--- config.mk ---
export PLATFORM = asap7
export DESIGN_NAME = bf_io_responder
export DESIGN_NICKNAME = d
export VERILOG_FILES = /design/src/rtl/bf_io_responder.sv
export SDC_FILE = /design/constraint.sdc
export NUM_CORES = 1
export LEC_CHECK = 0
export BUFFER_PORTS_ARGS = -buffer_cell BUFx2_ASAP7_75t_R
export CAP_MARGIN = 20
export CORE_ASPECT_RATIO = 0.9
export CORE_UTILIZATION = 50
export CORNER = BC
export DETAILED_ROUTE_END_ITERATION = 8
export PLACE_DENSITY_LB_ADDON = 0.05
export SYNTH_ARGS = -nofsm -noshare
export SYNTH_HDL_FRONTEND = slang
export SYNTH_SLANG_ARGS = --single-unit
--- constraint.sdc ---
# times in ps, capacitances in fF
create_clock -name clk -period 415 [get_ports clk]
set_input_delay 41.5 -clock clk [delete_from_list [all_inputs] [get_ports clk]]
set_output_delay 41.5 -clock clk [all_outputs]
set_load 1 [all_outputs]
--- src/rtl/bf_io_responder.sv ---
// I/O responder for the core's req/ack bus: ',' reads pop an RX byte FIFO, '.' writes push a TX byte FIFO.
// Optional feature macro BF_IO_EOF_EN adds the rx_eof port so reads on an empty RX complete with EOF_VALUE.
module bf_io_responder #(
  parameter int         DEPTH_LOG2 = 4,
  parameter int         ACK_DELAY  = 0,
  parameter logic [7:0] EOF_VALUE  = 8'h00
) (
  input  logic                  clk,
  input  logic                  rst_n,
  input  logic                  io_req,
  input  logic                  io_dir,
  input  logic [7:0]            io_wdata,
  output logic                  io_ack,
  output logic [7:0]            io_rdata,
  input  logic                  rx_valid,
  input  logic [7:0]            rx_data,
  output logic                  rx_ready,
  output logic                  tx_valid,
  output logic [7:0]            tx_data,
  input  logic                  tx_ready,
`ifdef BF_IO_EOF_EN
  input  logic                  rx_eof,
`endif
  output logic [DEPTH_LOG2:0]   rx_level,
  output logic [DEPTH_LOG2:0]   tx_level
);

  localparam int                 DEPTH    = 1 << DEPTH_LOG2;
  localparam int                 LVL_W    = DEPTH_LOG2 + 1;
  localparam logic [LVL_W-1:0]   FULL_LVL = LVL_W'(DEPTH);
  localparam logic [3:0]         DLY_LAST = 4'((ACK_DELAY > 0) ? ACK_DELAY - 1 : 0);
  localparam logic               DIR_WRITE = 1'b1;

  typedef enum logic [1:0] {S_IDLE, S_DELAY, S_SERVE, S_ACK} state_t;

  state_t                  r_state, w_state_nxt;
  logic [3:0]              r_dly_cnt;
  logic                    w_rx_pop, w_tx_push, w_ack_set, w_ack_clr, w_eof;

  logic [7:0]              r_rx_mem [DEPTH];
  logic [DEPTH_LOG2-1:0]   r_rx_wr, r_rx_rd;
  logic [LVL_W-1:0]        r_rx_level;
  logic                    w_rx_push, w_rx_empty;

  logic [7:0]              r_tx_mem [DEPTH];
  logic [DEPTH_LOG2-1:0]   r_tx_wr, r_tx_rd;
  logic [LVL_W-1:0]        r_tx_level;
  logic                    w_tx_pop, w_tx_full;

`ifdef BF_IO_EOF_EN
  assign w_eof = rx_eof;
`else
  assign w_eof = 1'b0;
`endif

  assign rx_ready   = (r_rx_level != FULL_LVL);
  assign w_rx_empty = (r_rx_level == '0);
  assign w_rx_push  = rx_valid && rx_ready;
  assign tx_valid   = (r_tx_level != '0);
  assign w_tx_full  = (r_tx_level == FULL_LVL);
  assign w_tx_pop   = tx_valid && tx_ready;
  assign tx_data    = r_tx_mem[r_tx_rd];
  assign rx_level   = r_rx_level;
  assign tx_level   = r_tx_level;

  always_comb begin
    w_state_nxt = r_state;
    w_rx_pop    = 1'b0;
    w_tx_push   = 1'b0;
    w_ack_set   = 1'b0;
    w_ack_clr   = 1'b0;
    case (r_state)
      S_IDLE:  if (io_req) w_state_nxt = (ACK_DELAY > 0) ? S_DELAY : S_SERVE;
      S_DELAY: if (r_dly_cnt == DLY_LAST) w_state_nxt = S_SERVE;
      S_SERVE: begin
        if (io_dir == DIR_WRITE) begin
          if (!w_tx_full) begin
            w_tx_push   = 1'b1;
            w_ack_set   = 1'b1;
            w_state_nxt = S_ACK;
          end
        end else if (!w_rx_empty) begin
          w_rx_pop    = 1'b1;
          w_ack_set   = 1'b1;
          w_state_nxt = S_ACK;
        end else if (w_eof) begin
          w_ack_set   = 1'b1;
          w_state_nxt = S_ACK;
        end
      end
      S_ACK: begin
        if (!io_req) begin
          w_ack_clr   = 1'b1;
          w_state_nxt = S_IDLE;
        end
      end
      default: w_state_nxt = S_IDLE;
    endcase
  end

  always_ff @(posedge clk) begin
    if (!rst_n) begin
      r_state   <= S_IDLE;
      r_dly_cnt <= '0;
      io_ack    <= 1'b0;
      io_rdata  <= '0;
    end else begin
      r_state   <= w_state_nxt;
      r_dly_cnt <= (r_state == S_DELAY) ? r_dly_cnt + 4'd1 : 4'd0;
      if (w_ack_set)      io_ack <= 1'b1;
      else if (w_ack_clr) io_ack <= 1'b0;
      // A read that completes on an empty RX can only be the EOF case
      if (w_ack_set && io_dir != DIR_WRITE)
        io_rdata <= w_rx_empty ? EOF_VALUE : r_rx_mem[r_rx_rd];
    end
  end

  always_ff @(posedge clk) begin
    if (w_rx_push) r_rx_mem[r_rx_wr] <= rx_data;
    if (w_tx_push) r_tx_mem[r_tx_wr] <= io_wdata;
  end

  always_ff @(posedge clk) begin
    if (!rst_n) begin
      r_rx_wr    <= '0;
      r_rx_rd    <= '0;
      r_rx_level <= '0;
      r_tx_wr    <= '0;
      r_tx_rd    <= '0;
      r_tx_level <= '0;
    end else begin
      if (w_rx_push) r_rx_wr <= r_rx_wr + 1'b1;
      if (w_rx_pop)  r_rx_rd <= r_rx_rd + 1'b1;
      r_rx_level <= r_rx_level + LVL_W'(w_rx_push) - LVL_W'(w_rx_pop);
      if (w_tx_push) r_tx_wr <= r_tx_wr + 1'b1;
      if (w_tx_pop)  r_tx_rd <= r_tx_rd + 1'b1;
      r_tx_level <= r_tx_level + LVL_W'(w_tx_push) - LVL_W'(w_tx_pop);
    end
  end

endmodule

==> results.ini, run 1 <==
[outcome]
outcome=completed

[clock_network]
htree_levels=1
cts.clk_slew.worst_paths_ps=14
cts_buffers=18
postCtsResizedCells=0
cts_root_buf=BUFx8
cts_buffer_depth=3
cts_tree=built
postCtsSetupRepairBufs=0
clkSinkCount=301
postCtsHoldBufs=0
clock_latency_ps=68

[worst_setup_path]
arrival_ps=306
worstSetupPathType=reg -> out
slowest_delay_ps=73
cp-end-kind=output port
crit_top_cell=AO21x1
cp_cell_sequence=BUFx6f > OA211x2 > OA21x2 > AO21x1 > AO21x1 > BUFx2
worst-path-max-fanout=44
cp-start-kind=register
worstPathRequired_ps=374
crit_slowest_cell=DFFHQNx2

[logic_synthesis]
synth_top_area_share_pct=42.0
synth-seq-cells=301
syn_area_per_cell_sq_um=0.128
synthTopCellsByArea=DFFHQNx1 (42%), NAND2x1 (11%), OA211x2 (7.1%), AO21x1 (6.9%), OA21x2 (6.8%)
seq_area_frac_synth_pct=42.0
syn_nets=1650
syn-cell-area_sq_um=209
netlist_instances=1626
yosysWarnings=1
synth_cell_type_count=32
synth_top_area_cell=DFFHQNx1

[detailed_routing]
wl_m3_um=1710
drt_drc_violations_left=0
dr.pass1.iters=4
first_iter_violations=331
m4_length_um=300
avgRoutedWirePerCell_um=2.37
drt-m2-wl_um=2020
vias=13400
post_drt_via_cell_ratio=7.77
drt-total-wl_um=4090
ant_nets=0

[hold_path]
hp-class=in -> reg

[cells_and_area]
stdcell_area_sq_um=212
seq_area_sq_um=87.8
final_nets=1593
final_common_cell=DFFHQNx1
multi_input_area_sq_um=101
drive_above_1_share_pct=28.0
final_cell_mix=DFFHQNx1 (299), NAND2x1 (271), AO21x1 (164)
antenna_cells=0
syn2layout_area_growth_pct=1.61
fillers=2173
postLayoutCoreUtil_pct=51.5

[placement]
dp_hpwl_um=2580
gp_congestion=0.559
placed_cell_area_sq_um=205
pre_cts_ws_ps=115
portBuffers=50

[pwr]
total_power_mw=3.44
leakage_nw=136
worst_ir_drop_vdd_v=0.00723
p_per_area_nw_per_um2=16200

[timing]
tns_ps=0
fin_crit_ps=347
setup_violations=0
worst_slack_ps=67.6
fmax_mhz=2880
hold_viol=0
rsz0062_at_grt=no
fin_crit_sh_pct=83.7
slew_headroom_pct=51.6
worst_slew_pin_slew_ps=155
maxSlewViolCount=0
clock_skew_ps=8.32

[job]
drv_cap=0

[global_routing]
grt_usage_pct=9.62
busiest_layer=M2
grtUsagem2_pct=27.3
grt_pass1_wl_um=6270
grt_use_m3_pct=16.8
grtUsagem4_pct=1.92
grt_remaining_overflow=0
grt_pass1_vias=11500
grt_max_degree=53

[floorplanning]
die_area_sq_um=503
initial_core_util_pct=50.7
dieHeight_um=21.4
core_sq_um=412
die_x_um=23.5
ioPinCount=51
row_count=71

==> registers in the layout, summed over array words and instances (netlist names), named ones only <==
signal / cells
io_ack: 1
io_rdata: 8
r_dly_cnt: 4
r_rx_mem: 128
r_rx_rd: 4
r_rx_wr: 4
r_state: 2
r_tx_mem: 128
r_tx_rd: 4
r_tx_wr: 4
rx_level: 5
tx_level: 5
==> cells by family (layout without fill, tap and decap cells) <==
logic type / after synthesis / count (layout) / synth area share (%)
buffers and inverters: 298 / 253 / 9.47
AND/OR/NAND/NOR: 531 / 531 / 23.4
adder cells (fa/ha/maj): 2 / 2 / 0.196
XOR/XNOR: 16 / 16 / 1.23
AO/OA/AOI/OAI: 478 / 478 / 23.7
flip-flops: 301 / 301 / 42.0
==> through the flow <==
| stage | std cells | hold WS (ps) |
|---|---|---|
| after global routing | 1723 | 0.578 |
| after CTS | 1723 | 2.24 |
| after global placement | 1691 | 34.9 |
| after floorplan | 1626 | 34.1 |
| after detailed placement | 1691 | 35.1 |
| final | 1723 | 4.06 |
==> layout make-up <==
class,instances,area share [%]
inverter,161,3.33
sequential,301,41.4
clock inverter,3,0.247
clock buffer,29,3.17
timing repair buffer,60,2.19
tap,142,1.95
multi-input combinational,1027,47.7
==> report_power, final <==
| group | leakage (nW) | switching [mW] | internal (mW) |
|---|---|---|---|
| logic | 86.8 | 0.455 | 0.591 |
| clock network | 6.75 | 0.398 | 0.446 |
| registers | 42.2 | 0.169 | 1.38 |
==> worst max-delay path: cells and delay by family (launching register included) <==
family | cells | cell delay [ps]
flip-flops | 1 | 73
AO/OA/AOI/OAI | 4 | 94
buffers and inverters | 2 | 47
==> Yosys cell counts <==
library cell	instances
AND4x1	8
AO32x1	2
AO21x1	164
XOR2x2	5
AND2x2	15
FAx1	2
AND4x2	2
AND5x2	8
OA211x2	128
NAND2x1	271
AND5x1	2
AND3x1	29
DFFHQNx1	301
OAI21x1	21
BUFx3	21
OR5x1	9
OA33x2	16
OR4x2	4
OR3x1	26
NOR2x1	129
AOI211x1	1
BUFx12f	5
INVx2	2
BUFx6f	17
BUFx2	89
XNOR2x2	11
OR4x1	10
AOI21x1	6
OA21x2	140
INVx1	159
OR2x2	18
BUFx4f	5
==> metal layers <==
metal	vias to the layer above	part of all wire, %
M5	0	1.5
M6	0	0
M2	7485	49
M4	51	7.3
M3	556	42
M7	-	0
M1	5291	-
==> path summary, 6_finish.rpt <==
| check | start | endpoint | slack, ps | cells after the start |
|---|---|---|---|---|
| max | register | tx_data[4] | 68 | 6 |
| min | io_req | r_state[0]$_SDFFE_PN0P_ | 4 | 4 |
| max reg2reg | rx_level[1]$_SDFF_PN0_ | rx_level[4]$_SDFF_PN0_ | 117 | 9 |
| min reg2reg | r_tx_mem[7][7]$_DFFE_PP_ | r_tx_mem[7][7]$_DFFE_PP_ | 35 | 1 |
Note: power is estimated with default switching activity, not from simulation.
==> inputs of run 2 (changes only) <==
--- a/config.mk
+++ b/config.mk
@@ -5,6 +5,7 @@
 export SDC_FILE = /design/constraint.sdc
 export NUM_CORES = 1
 export LEC_CHECK = 0
+export ABC_AREA = 1
 export BUFFER_PORTS_ARGS = -buffer_cell BUFx2_ASAP7_75t_R
 export CAP_MARGIN = 20
 export CORE_ASPECT_RATIO = 0.9
==> constraint.sdc (replaced) <==
# times in ps, capacitances in fF
create_clock -name clk -period 350 [get_ports clk]
set_input_delay 35 -clock clk [delete_from_list [all_inputs] [get_ports clk]]
set_output_delay 35 -clock clk [all_outputs]
set_load 1 [all_outputs]
==> run 2 against run 1 <==
Net effect:
- final area increased by 3.9%
- count of clock-buffer cells in the layout is 5 lower
- non-clock buffer count increased by 20
- power is 15% higher
- via count grew 2.8%
- routed wire length increased by 6.9%
- die area up 2.3%
- clock power rose by 8.6%
- global-route usage is 0.68 points higher
- synthesized cell count rose by 2.7%
- cell count is 4.8% higher
- flip-flop and latch count unchanged
- critical endpoint is now tx_data[1]
- largest cell class unchanged
- highest routed layer unchanged
==> results.ini, run 2 <==
[outcome]
outcome=completed  ; unchanged

[floorplanning]
dieHeight_um=21.6  ; was 21.4 um
core_sq_um=423  ; was 412 sq um
ioPinCount=51  ; unchanged
die_x_um=23.8  ; was 23.5 um
die_area_sq_um=515  ; was 503 sq um
row_count=72  ; was 71
initial_core_util_pct=50.6  ; was 50.7%

[logic_synthesis]
yosysWarnings=1  ; unchanged
syn-cell-area_sq_um=214  ; was 209 sq um
yosysMostFrequentCell=AO21x1  ; was DFFHQNx1
yosys-top-cells-count=AO21x1 (388), DFFHQNx1 (301), OAI21x1 (228)  ; was DFFHQNx1 (301), NAND2x1 (271), AO21x1 (164)
netlist_instances=1670  ; was 1626
synth_cell_type_count=34  ; was 32
synthTopCellsByArea=DFFHQNx1 (41%), AO21x1 (16%), OAI21x1 (12%), NAND2x1 (6.6%), NOR2x1 (3.6%)  ; was DFFHQNx1 (42%), NAND2x1 (11%), OA211x2 (7.1%), AO21x1 (6.9%), OA21x2 (6.8%)
syn_area_per_cell_sq_um=0.128  ; about the same
synth_top_area_share_pct=41.0  ; was 42.0%
synth_top_area_cell=DFFHQNx1  ; unchanged
syn_nets=1694  ; was 1650
seq_area_frac_synth_pct=41.0  ; was 42.0%
synth-seq-cells=301  ; unchanged
async_flop_share_pct=0  ; unchanged
synthFlopType=DFFHQNx1  ; unchanged

[timing]
worst_slew_pin_slew_ps=184  ; was 155 ps
rsz0062_at_grt=no  ; unchanged
fmax_mhz=3150
fin_crit_ps=318
maxSlewViolCount=0  ; unchanged
slew_headroom_pct=42.5  ; was 51.6%
setup_violations=0  ; unchanged
clock_skew_ps=8.54  ; was 8.32 ps
tns_ps=0  ; unchanged
fin_crit_sh_pct=90.8
worst_slack_ps=32.1  ; was 67.6 ps
hold_viol=0  ; unchanged

[cells_and_area]
seq_area_sq_um=87.8  ; about the same
postLayoutCoreUtil_pct=52.1  ; was 51.5%
multi_input_area_sq_um=108  ; was 101 sq um
top_regs=r_rx_mem: 128 flops, r_tx_mem: 128 flops, io_rdata: 8 flops  ; unchanged
drive_above_1_share_pct=13.6  ; was 28.0%
fillers=2276  ; was 2173
stdcell_area_sq_um=220  ; was 212 sq um
syn2layout_area_growth_pct=2.89  ; was 1.61%
final_nets=1678  ; was 1593
final_common_cell=AO21x1  ; was DFFHQNx1
final_cell_mix=AO21x1 (388), DFFHQNx1 (301), OAI21x1 (228)  ; was DFFHQNx1 (299), NAND2x1 (271), AO21x1 (164)
antenna_cells=0  ; unchanged

[hold_path]
hp-class=in -> reg  ; unchanged
min_delay_path_depth=3  ; was 4

[pwr]
p_int_mw=2.65  ; was 2.41 mW
p_per_area_nw_per_um2=17900  ; was 16200 nW/um^2
total_power_mw=3.94  ; was 3.44 mW
worst_ir_drop_vdd_v=0.0105  ; was 0.00723 V
leakage_nw=139  ; was 136 nW
swShare_pct=32.5  ; was 29.7%
clockPowerShare_pct=23.3  ; was 24.5%
seq_power_share_pct=44.5  ; was 45.0%
p_sw_mw=1.28  ; was 1.02 mW
share_comb_of_total_power_pct=32.2  ; was 30.4%

[clock_network]
htree_levels=1  ; unchanged
cts_buffer_depth=3  ; unchanged
postCtsResizedCells=0  ; unchanged
cts_buffers=17  ; was 18
postCtsHoldBufs=9  ; was 0
clkSinkCount=301  ; unchanged
cts.clk_slew.worst_paths_ps=16  ; was 14 ps
cts_root_buf=BUFx8  ; unchanged
postCtsSetupRepairBufs=0  ; unchanged
cts_tree=built  ; unchanged
clock_latency_ps=66  ; was 68 ps

[worst_setup_path]
worst-path-max-fanout=43  ; was 44
cp_cell_sequence=INVx2 > BUFx6f > AO21x1 > AO21x1 > AO21x1 > AO21x1 > OAI21x1 > BUFx2  ; was BUFx6f > OA211x2 > OA21x2 > AO21x1 > AO21x1 > BUFx2
slowest_delay_ps=43  ; was 73 ps
crit_end=tx_data[1]  ; was tx_data[4]
timing.rr.end=rx_level[4]$_SDFF_PN0_  ; unchanged
crit_slowest_cell=DFFHQNx1  ; was DFFHQNx2
r2r-start=rx_level[1]$_SDFF_PN0_  ; unchanged
crit_top_cell=AO21x1  ; unchanged
worstSetupPathType=reg -> out  ; unchanged
cp.depth=8  ; was 6
arrival_ps=283  ; was 306 ps
cp_num_buf_inv=3  ; was 2
cp-start-kind=register  ; unchanged
reg2regPathDepth=13  ; was 9
cpLargestDelayFamily=compound AO/OA/AOI/OAI gates  ; unchanged
cp-end-kind=output port  ; unchanged
reg2reg_slack_ps=57  ; was 117 ps
worstPathRequired_ps=315  ; was 374 ps

[job]
drv_cap=0  ; unchanged

[detailed_routing]
ant_nets=0  ; unchanged
first_iter_violations=278  ; was 331
dr.pass1.iters=4  ; unchanged
drt_drc_violations_left=0  ; unchanged
post_drt_via_cell_ratio=7.62  ; was 7.77
avgRoutedWirePerCell_um=2.42  ; was 2.37 um
drt-total-wl_um=4370  ; was 4090 um
vias=13800  ; was 13400

[placement]
dp_hpwl_um=2880  ; was 2580 um
placed_cell_area_sq_um=214  ; was 205 sq um
pre_cts_ws_ps=53.7  ; was 115 ps
portBuffers=50  ; unchanged
gp_congestion=0.566  ; was 0.559

[global_routing]
grt_max_degree=65  ; was 53
grt_remaining_overflow=0  ; unchanged
grt_pass1_vias=12500  ; was 11500
grt_pass1_wl_um=6770  ; was 6270 um
grt_usage_pct=10.3  ; was 9.62%

run 2: cell types whose count changed after synthesis, sizes merged, moves of 22 or more:
cell,change
NOR2,-37
BUF,-22
AOI21,+39
NAND2,-78
OAI21,+207
OR3,-26
AO21,+224
OA21,-87
OA211,-123
run 2: layer usage:
metal	wire length [um]	track usage, %	up-vias
M6	0	0	0
M7	0	0	-
M3	2320	23.0	448
M2	1760	23.9	7726
M1	-	-	5507
M5	71	1.22	0
M4	218	1.43	74
run 2: cells by family (layout without fill, tap and decap cells):
kind of cell,after synthesis,in the layout,synth area share (%)
flops,301,301,41.0
xor+xnor,4,4,0.299
buf+inv,292,284,8.53
fa+ha+maj,2,2,0.191
compound gates,740,740,35.0
simple gates,331,331,15.0
run 2: worst reg2reg max path: stages (launching register included):
cell      delay (ps)
DFFHQNx1          56
NAND2x1           20
NOR2x2            15
AOI21x1           15
NAND2x1           18
INVx1             18
NAND2x1           21
NAND2x1           12
AND2x2            21
FAx1              27
NOR2x1            18
AO32x1            30
OAI21x1           12
AOI21x1            8
run 2: power by group through the flow:
| stage | Combinational, mW | Sequential, mW | Clock, mW |
|---|---|---|---|
| final | 1.27 | 1.75 | 0.917 |
| after global routing | 1.33 | 1.76 | 0.964 |
| after CTS | 1.28 | 1.75 | 0.929 |
| after detailed placement | 1.27 | 1.80 | 0 |
| after global placement | 1.27 | 1.80 | 0 |
| after floorplan | 1.13 | 1.77 | 0 |
run 2: metrics by stage:
stage,hold WS [ps],cells
floorplan,39.4,1670
global placement,41.3,1769
detailed placement,41.0,1769
CTS,0.481,1805
global route,0.807,1806
finish,3.33,1806
run 2: layout make-up:
| cell class | instances | area share [%] |
|---|---|---|
| inverter | 177 | 3.56 |
| timing repair buffer | 80 | 2.86 |
| clock inverter | 3 | 0.119 |
| tap | 144 | 1.91 |
| multi-input combinational | 1077 | 49.1 |
| clock buffer | 24 | 2.66 |
| sequential | 301 | 39.8 |
run 2: worst min path at each step:
stage	from	end	slack [ps]
2_1_floorplan	r_dly_cnt[3]$_SDFF_PN0_	r_dly_cnt[3]$_SDFF_PN0_	39
3_3_place_gp	r_dly_cnt[3]$_SDFF_PN0_	r_dly_cnt[3]$_SDFF_PN0_	41
3_5_place_dp	r_dly_cnt[3]$_SDFF_PN0_	r_dly_cnt[3]$_SDFF_PN0_	41
4_1_cts	tx_ready	register	0.5
5_1_grt	rx_data[6]	r_rx_mem[15][6]$_DFFE_PP_	0.8
6_report	rx_data[6]	r_rx_mem[15][6]$_DFFE_PP_	3
==> inputs of run 3 (changes only) <==
--- a/config.mk
+++ b/config.mk
@@ -6,8 +6,7 @@
 export NUM_CORES = 1
 export LEC_CHECK = 0
 export ABC_AREA = 1
-export BUFFER_PORTS_ARGS = -buffer_cell BUFx2_ASAP7_75t_R
-export CAP_MARGIN = 20
+export BUFFER_PORTS_ARGS = -buffer_cell BUFx3_ASAP7_75t_R
 export CORE_ASPECT_RATIO = 0.9
 export CORE_UTILIZATION = 50
 export CORNER = BC
==> run 3 against run 2 <==
Net effect:
- clock skew down 2.1 ps
- power up 3.5%
- utilization up 0.67 points
- hold slack better by 2.6 ps
- die area unchanged
- maximum frequency up 0.73%
- final area up 1.3%
- register-to-register slack better by 2 ps
- sequential share of layout area down 0.50 points
- largest cell class unchanged
- largest power group unchanged
==> results.ini, run 3 (same netlist as run 2, synthesis figures left out) <==
[outcome]
outcome=completed  ; unchanged

[placement]
gp_congestion=0.560  ; was 0.566
pre_cts_ws_ps=52.3  ; was 53.7 ps
dp_hpwl_um=2890  ; was 2880 um
portBuffers=50  ; unchanged
dp.cells=1770  ; was 1769
placed_cell_area_sq_um=214  ; about the same

[timing]
rsz0062_at_grt=no  ; unchanged
fin_crit_ps=316  ; was 318 ps
setup_violations=0  ; unchanged
hold_viol=0  ; unchanged
tns_ps=0  ; unchanged
clock_skew_ps=6.49  ; was 8.54 ps
slew_headroom_pct=43.3  ; was 42.5%
worst_slack_ps=34.4  ; was 32.1 ps
fmax_mhz=3170  ; was 3150 MHz
hold_ws_ps=5.93  ; was 3.33 ps
maxSlewViolCount=0  ; unchanged
worst_slew_pin_slew_ps=181  ; was 184 ps
fin_crit_sh_pct=90.2  ; was 90.8%

[worst_setup_path]
worst-path-max-fanout=17  ; was 43
worstSetupPathType=reg -> out  ; unchanged
cp-end-kind=output port  ; unchanged
cp-start-kind=register  ; unchanged
worstPathRequired_ps=315  ; about the same
arrival_ps=281  ; was 283 ps

[detailed_routing]
first_iter_violations=260  ; was 278
post_drt_via_cell_ratio=7.59  ; was 7.62
ant_nets=0  ; unchanged
avgRoutedWirePerCell_um=2.43  ; was 2.42 um
vias=13800  ; about the same
dr.pass1.iters=4  ; unchanged
drt-total-wl_um=4430  ; was 4370 um
drt_drc_violations_left=0  ; unchanged

[pwr]
worst_ir_drop_vdd_v=0.00916  ; was 0.0105 V
leakage_nw=142  ; was 139 nW
clockPowerShare_pct=25.2  ; was 23.3%
seq_power_share_pct=43.0  ; was 44.5%
total_power_mw=4.07  ; was 3.94 mW
p_sw_mw=1.30  ; was 1.28 mW
p_per_area_nw_per_um2=18200  ; was 17900 nW/um^2
swShare_pct=32.0  ; was 32.5%
share_comb_of_total_power_pct=31.8  ; was 32.2%
p_int_mw=2.77  ; was 2.65 mW

[cells_and_area]
final_cell_mix=AO21x1 (388), DFFHQNx1 (301), OAI21x1 (228)  ; unchanged
final_cells=1819  ; was 1806
top_regs=r_rx_mem: 128 flops, r_tx_mem: 128 flops, io_rdata: 8 flops  ; unchanged
final_nets=1690  ; was 1678
drive_above_1_share_pct=14.3  ; was 13.6%
fillers=2235  ; was 2276
postLayoutCoreUtil_pct=52.8  ; was 52.1%
multi_input_area_sq_um=108  ; unchanged
final_common_cell=AO21x1  ; unchanged
stdcell_area_sq_um=223  ; was 220 sq um
seq_area_sq_um=87.8  ; unchanged
antenna_cells=0  ; unchanged
syn2layout_area_growth_pct=4.21  ; was 2.89%

[global_routing]
grt_remaining_overflow=0  ; unchanged
grt_max_degree=65  ; unchanged
grt_pass1_vias=12600  ; was 12500
grt_pass1_wl_um=6810  ; was 6770 um
grt_usage_pct=10.4  ; was 10.3%

[clock_network]
htree_levels=1  ; unchanged
clkSinkCount=301  ; unchanged
cts_root_buf=BUFx8  ; unchanged
cts_buffers=17  ; unchanged
postCtsHoldBufs=20  ; was 9
cts_tree=built  ; unchanged
postCtsResizedCells=0  ; unchanged
postCtsSetupRepairBufs=0  ; unchanged
cts.clk_slew.worst_paths_ps=14  ; was 16 ps
clock_latency_ps=66  ; about the same
cts_buffer_depth=3  ; unchanged

[floorplanning]
die_area_sq_um=515  ; unchanged
die_x_um=23.8  ; unchanged
core_sq_um=423  ; unchanged
ioPinCount=51  ; unchanged
row_count=72  ; unchanged
initial_core_util_pct=50.6  ; unchanged
dieHeight_um=21.6  ; unchanged

[hold_path]
hp-class=in -> reg  ; unchanged

[job]
drv_cap=0  ; unchanged

## run 3: cell types whose count changed in the layout (fill, tap and decap cells not counted), sizes merged
cell     before  now
CKINVDC       0    1
INV         180  179
BUF         104  117
## run 3: path summary, 6_finish.rpt
check                          start                 endpoint  slack [ps]  depth (start not counted)
max                         register               tx_data[1]          34                          8
min reg2reg  r_dly_cnt[3]$_SDFF_PN0_  r_dly_cnt[3]$_SDFF_PN0_          41                          1
min                            rst_n   rx_level[4]$_SDFF_PN0_           6                          4
max reg2reg   rx_level[1]$_SDFF_PN0_   rx_level[4]$_SDFF_PN0_          59                         13
## run 3: critical path, cell delays in order (launching register included)
cell and delay (ps):
DFFHQNx1 40, INVx1 46, BUFx6f 34, AO21x1 18
AO21x1 16, AO21x1 16, AO21x1 17, OAI21x1 7
BUFx3 17
## run 3: power groups by stage
stage	combinational, mW	sequential, mW	clock, mW
2_1_floorplan	1.13	1.77	0
3_3_place_gp	1.29	1.80	0
3_5_place_dp	1.30	1.80	0
4_1_cts	1.31	1.75	1.03
5_1_grt	1.36	1.76	1.07
6_report	1.30	1.75	1.03
## run 3: cell type report
class,instances,area share (%)
clock buffers,25,3.05
clock inverters,3,0.229
inverters,177,3.51
multi-input cells,1077,48.5
flip-flops and latches,301,39.3
well taps,144,1.88
repair buffers,92,3.55
## run 3: layer usage
metal / share of wire (%) / global-route usage [%] / routed length [um]
M2: 40 / 23.5 / 1790
M4: 4.9 / 1.46 / 218
M7: 0 / 0 / 0
M5: 1.9 / 1.42 / 84
M6: 0 / 0 / 0
M3: 53 / 23.5 / 2340
